File: src/rtl/fetch_unit.sv
// Instruction fetch stage: PC register, one-word-per-cycle requests to a 1-cycle
// synchronous instruction memory, 2-entry buffer feeding decode, branch redirect.
module fetch_unit #(
    parameter logic [31:0] RESET_PC = 32'h0000_0000
) (
    input  logic        clk,
    input  logic        rst,
    output logic        imem_req,
    output logic [31:0] imem_addr,
    input  logic [31:0] imem_rdata,
    input  logic        redirect,
    input  logic [31:0] redirect_pc,
    output logic        instr_valid,
    input  logic        instr_ready,
    output logic [31:0] instr,
    output logic [31:0] instr_pc,
    output logic [5:0]  opcode
);

    typedef struct packed {
        logic [31:0] word;
        logic [31:0] pc;
    } FetchEntry;

    logic [31:0] pc;
    logic [31:0] inflightPc;
    logic        inflight;
    logic [1:0]  count;
    logic        rdPtr;
    logic        wrPtr;
    FetchEntry   fifo [2];

    logic        deq;
    logic        enq;
    logic [2:0]  occupancy;

    // NOTE: every signal in this block gets its value on every path, so no latch is inferred.
    always_comb begin
        deq       = instr_valid & instr_ready & ~redirect;
        enq       = inflight & ~redirect;
        // Slots committed after this cycle: anything issued now will need one.
        occupancy = {1'b0, count} + {2'b00, inflight} - {2'b00, deq};
        imem_req  = ~rst & (redirect | (occupancy < 3'd2));
        imem_addr = redirect ? {redirect_pc[31:2], 2'b00} : pc;
    end

    assign instr_valid = (count != 2'd0);
    assign instr       = fifo[rdPtr].word;
    assign instr_pc    = fifo[rdPtr].pc;
    assign opcode      = instr[31:26];

    // NOTE: state uses non-blocking assignments so every register samples pre-edge values.
    always_ff @(posedge clk or posedge rst) begin
        if (rst) begin
            pc         <= RESET_PC;
            inflight   <= 1'b0;
            inflightPc <= '0;
            count      <= '0;
            rdPtr      <= 1'b0;
            wrPtr      <= 1'b0;
            // NOTE: the two buffer entries are reset so the head outputs read zero out of reset.
            fifo[0]    <= '0;
            fifo[1]    <= '0;
        end else begin
            inflight <= imem_req;
            if (imem_req) begin
                pc         <= imem_addr + 32'd4;
                inflightPc <= imem_addr;
            end

            if (redirect) begin
                // Buffered words and the response landing this cycle are squashed.
                count <= '0;
                rdPtr <= 1'b0;
                wrPtr <= 1'b0;
            end else begin
                if (enq) begin
                    fifo[wrPtr] <= '{word: imem_rdata, pc: inflightPc};
                    wrPtr       <= ~wrPtr;
                end
                if (deq) begin
                    rdPtr <= ~rdPtr;
                end
                count <= count + {1'b0, enq} - {1'b0, deq};
            end
        end
    end

endmodule

File: config.mk
export PLATFORM = ihp-sg13g2
export DESIGN_NAME = fetch_unit
export DESIGN_NICKNAME = d
export VERILOG_FILES = /design/src/rtl/fetch_unit.sv
export SDC_FILE = /design/constraint.sdc
export NUM_CORES = 1
export LEC_CHECK = 0
export BUFFER_PORTS_ARGS = -buffer_cell sg13g2_buf_2
export CELL_PAD_IN_SITES_DETAIL_PLACEMENT = 1
export CELL_PAD_IN_SITES_GLOBAL_PLACEMENT = 1
export CORE_MARGIN = 24
export CORE_UTILIZATION = 40
export DETAILED_ROUTE_END_ITERATION = 8
export MAX_ROUTING_LAYER = Metal4
export PLACE_DENSITY = 0.77
export RECOVER_POWER = 50
export SETUP_SLACK_MARGIN = 0.5
export SYNTH_ARGS = -nofsm -noshare
export SYNTH_HDL_FRONTEND = slang
export SYNTH_SLANG_ARGS = --single-unit
File: constraint.sdc
create_clock -name clk -period 6.96 [get_ports clk]
set_input_delay 0.696 -clock clk [delete_from_list [all_inputs] [get_ports clk]]
set_output_delay 0.696 -clock clk [all_outputs]
set_load 0.01 [all_outputs]
==> impl_metrics.csv, run 1 <==
group,metric,value,unit
outcome,outcome,"finished with violations",
outcome,violations,"fanout limit",
cells_and_area,n_antenna_cell,0,
global_routing,first_global_vias,6870,
detailed_routing,drt_pass1_iterations,4,
detailed_routing,drc_errors,0,
floorplan,dieWidth,251.8,um
hold_path,hold_depth,2,
setup_path,path_cells,"buf_1 > buf_1 > buf_1 > inv_1 > buf_1 > a21oi_1 > inv_1 > buf_2",
global_routing,antenna_found_initial,0,
detailed_routing,drtAntennaViolNets,0,
cells_and_area,area_growth,18.51,%
setup_path,cpPeakStageDelay,0.28,ns
logic_synthesis,synth.most_common_cell,"mux2_1",
hold_path,hold_start,"fifo[2]",
clock_tree,htree_levels,5,
detailed_routing,wl_per_cell,35.52,um
logic_synthesis,synth_top_flop_cell,"dfrbpq_1",
sta,fmax,0.3640,GHz
placement,dpl.hpwl,26850,um
setup_path,cp_common_cell,"buf_1",
clock_tree,cts.sinks,195,
placement,routabilityCongestion,0.6679,
global_routing,grt_max_degree,17,
global_routing,grt.metal3_usage,11.98,%
cells_and_area,fin_nets,1036,
sta,final-setup-viol-count,0,
logic_synthesis,synth_fp_nets,792,
clock_tree,clkTransAtPathRegs,0.03,ns
setup_path,critPathLaunchType,"input pin",
logic_synthesis,synth_common_cells,"235 x mux2_1, 195 x dfrbpq_1, 46 x nand2_1",
job,maxCapViolations,0,
logic_synthesis,synth_cell_types,30,
detailed_routing,drtIter0Drc,275,
floorplan,io_pins,172,
setup_path,cp.arrival,2.05,ns
clock_tree,numCtsBuffers,49,
sta,rsz0062_at_grt,"no",
global_routing,grt_overflow_total,0,
power,peakVddDrop,1957,uV
cells_and_area,drive_gt1_share,22.19,%
cells_and_area,utilization,48.30,%
detailed_routing,routed_wl,34420,um
hold_path,min_to,"fifo[2]",
cells_and_area,fillers,2525,
global_routing,metal4_usage,0.03470,%
logic_synthesis,avgSynthCellArea,22.95,sq um
global_routing,grtUsagemetal2,17.66,%
floorplan,taps,0,
clock_tree,post_cts_resize_count,0,
clock_tree,cts_post_setup_buffers_inserted,0,
logic_synthesis,synth_area_leaders,"dfrbpq_1 57%, mux2_1 26%, o21ai_1 2.4%",
detailed_routing,metal2_length,17850,um
sta,clock_skew,0.006653,ns
floorplan,start_util,40.75,%
power,power.density,183.7,mW/mm^2
setup_path,cp.depth,8,
setup_path,regToRegEndpoint,"fifo[90]",
logic_synthesis,synth_top_area_cell,"dfrbpq_1",
logic_synthesis,yosysWarnings,1,
sta,fin_crit,2.747,ns
clock_tree,cts_tree,"done",
sta,setup_tns,0,ns
setup_path,critPathKind,"in2out",
floorplan,core.rowCount,53,
floorplan,dieArea,0.06341,sq mm
clock_tree,clkLatencyLatePin,0.38,ns
setup_path,cp_data_required_time,6.26,ns
global_routing,grtUsageTotal,10.07,%
setup_path,reg2reg_setup_slack,4.84,ns
logic_synthesis,ys_ff_latch,195,
sta,final-max-slew-violation-count,0,
floorplan,die_h,251.8,um
setup_path,crit_buf_inv,7,
sta,drv_fanout,1,
clock_tree,cts-root-buf,"buf_8",
sta,tightest_slew,0.6101,ns
setup_path,path_max_fanout,8,
detailed_routing,metal4_length,405,um
setup_path,cp_top_family,"buffers and inverters",
global_routing,grt_pass1_wl,51930,um
setup_path,cp_slowest_cell,"a21oi_1",
sta,fin_crit_sh,39.47,%
hold_path,hold_class,"reg2reg",
detailed_routing,vias_per_cell,6.253,
sta,relSlewSlack,75.67,%
power,power,3.618,mW
power,p_leak,1384,nW
floorplan,coreArea,0.04077,sq mm
global_routing,busiest_layer,"Metal2",
setup_path,cp-end-kind,"primary output",
sta,hold_viol,0,
logic_synthesis,ys_seq_area_share,57.49,%
logic_synthesis,synthCells,724,
clock_tree,cts_buffer_depth,3,
placement,io_buffers,169,
setup_path,rr_startpoint,"inflight",
logic_synthesis,synthesis.area,0.01662,sq mm
detailed_routing,dr_total_vias,6059,
clock_tree,cts_hold_buf,0,
setup_path,r2r_cells,6,
logic_synthesis,synth_top_area_share,57.49,%
detailed_routing,metal3_length,16170,um
## layout make-up
type	count	area, sq um	share of cell area (%)
Clock buffer	49	1504	7.638
Clock inverter	3	16.33	0.08293
Inverter	16	87.09	0.4423
Multi-Input combinational cell	454	6405	32.53
Sequential cell	195	9553	48.51
Timing Repair Buffer	252	2126	10.80
## per-layer routing
layer / up-vias / share of wire, %
Metal1: 3186 / -
Metal3: 52 / 47
Metal4: 0 / 1.2
Metal2: 2821 / 52
Metal5: - / 0
## cell families after synthesis
logic type / count (synthesis) / synth area share (%)
mux: 235 / 25.66
buf+inv: 75 / 3.964
xor+xnor: 26 / 2.271
flops: 195 / 57.49
simple gates: 129 / 6.988
compound gates: 64 / 3.625
## through the flow
| stage | cell area, sq um | hold WS [ns] | setup WS, ns | cells |
|---|---|---|---|---|
| detailed placement | 18180 | 0.2782 | 3.988 | 917 |
| global placement | 18180 | 0.2737 | 4.039 | 917 |
| global route | 19690 | 0.3052 | 4.044 | 969 |
| floorplan | 16620 | 0.2621 | 2.739 | 724 |
| CTS | 19700 | 0.2859 | 4.261 | 969 |
| finish | 19690 | 0.2825 | 4.213 | 969 |
## power by group
group	internal (mW)	total [mW]	switching [mW]
combinational	0.322	0.565	0.243
sequential	1.92	2.03	0.111
clock	0.683	1.02	0.337
## state kept, by name (all words and copies together) (netlist names)
signal,cells
inflight,1
rdPtr,1
wrPtr,1
count,2
pc,32
fifo,128
inflightPc,30
## worst max-delay path by stage
stage | start | endpoint | slack, ns
finish | redirect | imem_addr[30] | 4.21
global route | redirect | imem_addr[30] | 4.04
CTS | redirect | imem_addr[30] | 4.26
detailed placement | redirect | pc[27] | 3.99
global placement | redirect | pc[27] | 4.04
floorplan | rst | count[0] | 2.74
## cell usage in the layout (no fill, tap or decap), drive strengths merged
master / synthesis / final
buf: 59 / 301
mux2: 235 / 235
dfrbpq: 195 / 195
nand2: 46 / 46
o21ai: 44 / 44
xnor2: 20 / 20
inv: 16 / 19
nand3: 17 / 17
and2: 14 / 14
a21oi: 13 / 13
nor3: 9 / 9
nand3b: 9 / 9
nand4: 8 / 8
nor2: 7 / 7
xor2: 6 / 6
a21o: 5 / 5
nor2b: 5 / 5
nand2b: 4 / 4
nor4: 4 / 4
or2: 3 / 3
and4: 2 / 2
a22oi: 2 / 2
or4: 1 / 1
## tightest hold or removal path, stage by stage (launching register included)
cell	delay [ns]
dfrbpq_1	0.17
nand2_1	0.04
o21ai_1	0.04
No activity file was read; power rests on OpenSTA's default activity.
==> inputs of run 2 (changes only) <==
--- a/config.mk
+++ b/config.mk
@@ -5,6 +5,7 @@
 export SDC_FILE = /design/constraint.sdc
 export NUM_CORES = 1
 export LEC_CHECK = 0
+export ABC_AREA = 1
 export BUFFER_PORTS_ARGS = -buffer_cell sg13g2_buf_2
 export CELL_PAD_IN_SITES_DETAIL_PLACEMENT = 1
 export CELL_PAD_IN_SITES_GLOBAL_PLACEMENT = 1
@@ -12,7 +13,7 @@
 export CORE_UTILIZATION = 40
 export DETAILED_ROUTE_END_ITERATION = 8
 export MAX_ROUTING_LAYER = Metal4
-export PLACE_DENSITY = 0.77
+export PLACE_DENSITY = 0.8
 export RECOVER_POWER = 50
 export SETUP_SLACK_MARGIN = 0.5
 export SYNTH_ARGS = -nofsm -noshare
==> constraint.sdc (replaced) <==
create_clock -name clk -period 2.7 [get_ports clk]
set_input_delay 0.27 -clock clk [delete_from_list [all_inputs] [get_ports clk]]
set_output_delay 0.27 -clock clk [all_outputs]
set_load 0.01 [all_outputs]
==> impl_metrics.csv, run 2 <==
group,metric,value,unit
outcome,outcome,"finished with violations",
outcome,violations,"fanout limit",
floorplan,taps,0,
setup_path,reg2reg_setup_slack,0.46,ns
setup_path,cp-end-kind,"flip-flop",
clock_tree,clkTransAtPathRegs,0.03,ns
cells_and_area,area_growth,22.55,%
setup_path,r2r_cells,18,
detailed_routing,dr_total_vias,7598,
detailed_routing,metal4_length,216,um
hold_path,hold_class,"in2reg",
cells_and_area,fin_area,0.02037,sq mm
cells_and_area,layout_commonest_cell,"nand2_1",
global_routing,antenna_found_initial,0,
cells_and_area,regMostFlops,"fifo",
clock_tree,cts.sinks,195,
clock_tree,cts_hold_buf,0,
clock_tree,cts_buffer_depth,3,
global_routing,grt_max_degree,17,
hold_path,hold_depth,3,
power,peakVddDrop,8561,uV
power,combPwrFrac,18.2,%
clock_tree,htree_levels,5,
logic_synthesis,synthCells,1006,
cells_and_area,finalNonFillerCells,1319,
logic_synthesis,synth_top_area_share,57.47,%
setup_path,path_max_fanout,8,
sta,drv_fanout,1,
logic_synthesis,synth_top_flop_cell,"dfrbpq_1",
power,p_leak,1278,nW
setup_path,rr_startpoint,"pc[3]",
detailed_routing,drtAntennaViolNets,0,
logic_synthesis,yosysWarnings,1,
cells_and_area,fin_nets,1386,
detailed_routing,metal3_length,16940,um
hold_path,hold_start,"imem_rdata[2]",
cells_and_area,fillers,2757,
detailed_routing,drtIter0Drc,315,
setup_path,cp.arrival,2.59,ns
global_routing,first_global_vias,8318,
cells_and_area,largest_reg_flops,128,
floorplan,core.rowCount,53,
global_routing,grt_pass1_wl,56630,um
sta,fin_crit_sh,86.54,%
placement,place_area,0.01850,sq mm
sta,final-setup-viol-count,0,
clock_tree,clkLatencyLatePin,0.38,ns
detailed_routing,drt_pass1_iterations,4,
floorplan,io_pins,172,
sta,whs,0.09118,ns
setup_path,cp_data_required_time,2.95,ns
sta,fin_crit,2.337,ns
placement,io_buffers,169,
logic_synthesis,synth_fp_nets,1074,
logic_synthesis,synth_common_cells,"220 x nand2_1, 195 x dfrbpq_1, 183 x o21ai_1",
sta,tightest_slew,0.3425,ns
sta,clock_skew,0.01146,ns
logic_synthesis,synth_cell_types,23,
logic_synthesis,ys_ff_latch,195,
floorplan,die_h,251.9,um
cells_and_area,final_cell_mix,"218 x nand2_1, 192 x dfrbpq_1, 183 x o21ai_1",
placement,dpl_worst_slack,-0.1006,ns
placement,dpl.hpwl,28070,um
setup_path,critPathLaunchType,"input pin",
clock_tree,numCtsBuffers,49,
power,power.density,488.1,mW/mm^2
power,clkPwrFrac,26.7,%
detailed_routing,metal2_length,19940,um
logic_synthesis,ys_seq_area_share,57.47,%
hold_path,min_to,"fifo[34]",
floorplan,start_util,40.77,%
detailed_routing,routed_wl,37100,um
cells_and_area,n_antenna_cell,0,
floorplan,dieWidth,251.9,um
clock_tree,cts_tree,"done",
power,seq_power_share,55.1,%
power,p_int,7.752,mW
logic_synthesis,synth_area_leaders,"dfrbpq_1 57%, o21ai_1 10%, nand2_1 9.6%",
sta,fmax,0.4280,GHz
global_routing,grt_overflow_total,0,
power,p_sw,2.190,mW
sta,relSlewSlack,86.34,%
global_routing,grtUsageTotal,10.62,%
placement,place_inst,1226,
floorplan,dieArea,0.06343,sq mm
logic_synthesis,synth_top_area_cell,"dfrbpq_1",
setup_path,critPathKind,"in2reg",
cells_and_area,drive_gt1_share,19.11,%
detailed_routing,drc_errors,0,
detailed_routing,wl_per_cell,28.13,um
sta,worst_slack,0.3634,ns
logic_synthesis,synth.most_common_cell,"nand2_1",
cells_and_area,multi_input_area,0.005846,sq mm
floorplan,coreArea,0.04077,sq mm
cells_and_area,seqCellArea,0.009558,sq mm
sta,hold_viol,0,
sta,setup_tns,0,ns
job,maxCapViolations,0,
sta,final-max-slew-violation-count,0,
power,sw_frac_of_total,22.02,%
logic_synthesis,synthesis.area,0.01662,sq mm
clock_tree,cts-root-buf,"buf_8",
logic_synthesis,avgSynthCellArea,16.52,sq um
placement,routabilityCongestion,0.6818,
cells_and_area,largestRegisters,"fifo x128, pc x32, inflightPc x30",
sta,rsz0062_at_grt,"yes",
detailed_routing,vias_per_cell,5.760,
setup_path,regToRegEndpoint,"pc[29]",
[run 2: changes by cell type after synthesis, sizes merged, moves of 5 or more]
cell and delta:
nand2 +181, mux2 -171, o21ai +139, inv +120, nor2 +26, nand2b +20
xnor2 -15, a21oi +14, and2 -14, nand3b -8, xor2 -6, nand3 +5
[run 2: kinds of logic (layout without fill, tap and decap cells)]
logic type	after synthesis	count (layout)	share of synthesized area, %
mux	64	64	6.986
buf+inv	198	511	7.576
compound gates	213	213	11.68
flops	195	195	57.47
simple gates	331	331	15.85
xor+xnor	5	5	0.4366
[run 2: worst max-delay path by stage]
stage	startpoint	to	slack, ns	depth (start not counted)
floorplan	redirect	pc[30]	0.51	17
global placement	redirect	pc[30]	0.01	16
detailed placement	redirect	pc[31]	-0.10	16
CTS	pc[4]	pc[30]	0.48	17
global route	redirect	pc[29]	0.14	20
finish	redirect	pc[29]	0.36	20
[run 2: area by class of cell]
type,instances,area share (%)
Inverter,136,3.821
Timing Repair Buffer,323,13.09
Clock buffer,49,7.384
Multi-Input combinational cell,613,28.70
Clock inverter,3,0.08016
Sequential cell,195,46.92
[run 2: power groups by stage]
| stage | Sequential (mW) | Combinational [mW] | Clock, mW |
|---|---|---|---|
| floorplan | 5.42 | 1.11 | 0 |
| global placement | 5.48 | 1.74 | 0 |
| detailed placement | 5.51 | 1.81 | 0 |
| CTS | 5.49 | 1.83 | 2.69 |
| global route | 5.55 | 2.04 | 2.81 |
| finish | 5.48 | 1.81 | 2.65 |
[run 2: stage by stage]
step	util [%]	total power, mW
CTS	49.52	10.01
global placement	45.36	7.216
floorplan	-	6.530
global route	49.96	10.40
detailed placement	45.36	7.316
finish	49.96	9.942
[run 2: timing repair]
action                     CTS  global route
setup endpoints to repair   10            12
hold endpoints to repair     0             0
setup buffers               19            22
pin swaps                   10            16
gates resized for setup      6            19
[run 2: critical path, stage by stage]
cell	delay [ns]
buf_1	0.27
buf_1	0.17
nand2_1	0.07
inv_1	0.04
a21oi_1	0.05
inv_1	0.10
nand4_1	0.12
buf_2	0.12
nor3_2	0.13
nand4_1	0.19
nor3_2	0.15
nand4_1	0.17
nor3_2	0.14
nand3_1	0.13
buf_1	0.10
nor3_2	0.09
nand3_1	0.12
nand2_1	0.06
nand2_1	0.05
nand2_1	0.03
[run 2: metal layers]
| metal | part of all wire (%) | global-route usage (%) |
|---|---|---|
| Metal4 | 0.58 | 0 |
| Metal2 | 54 | 18.79 |
| Metal5 | 0 | - |
| Metal3 | 46 | 12.55 |
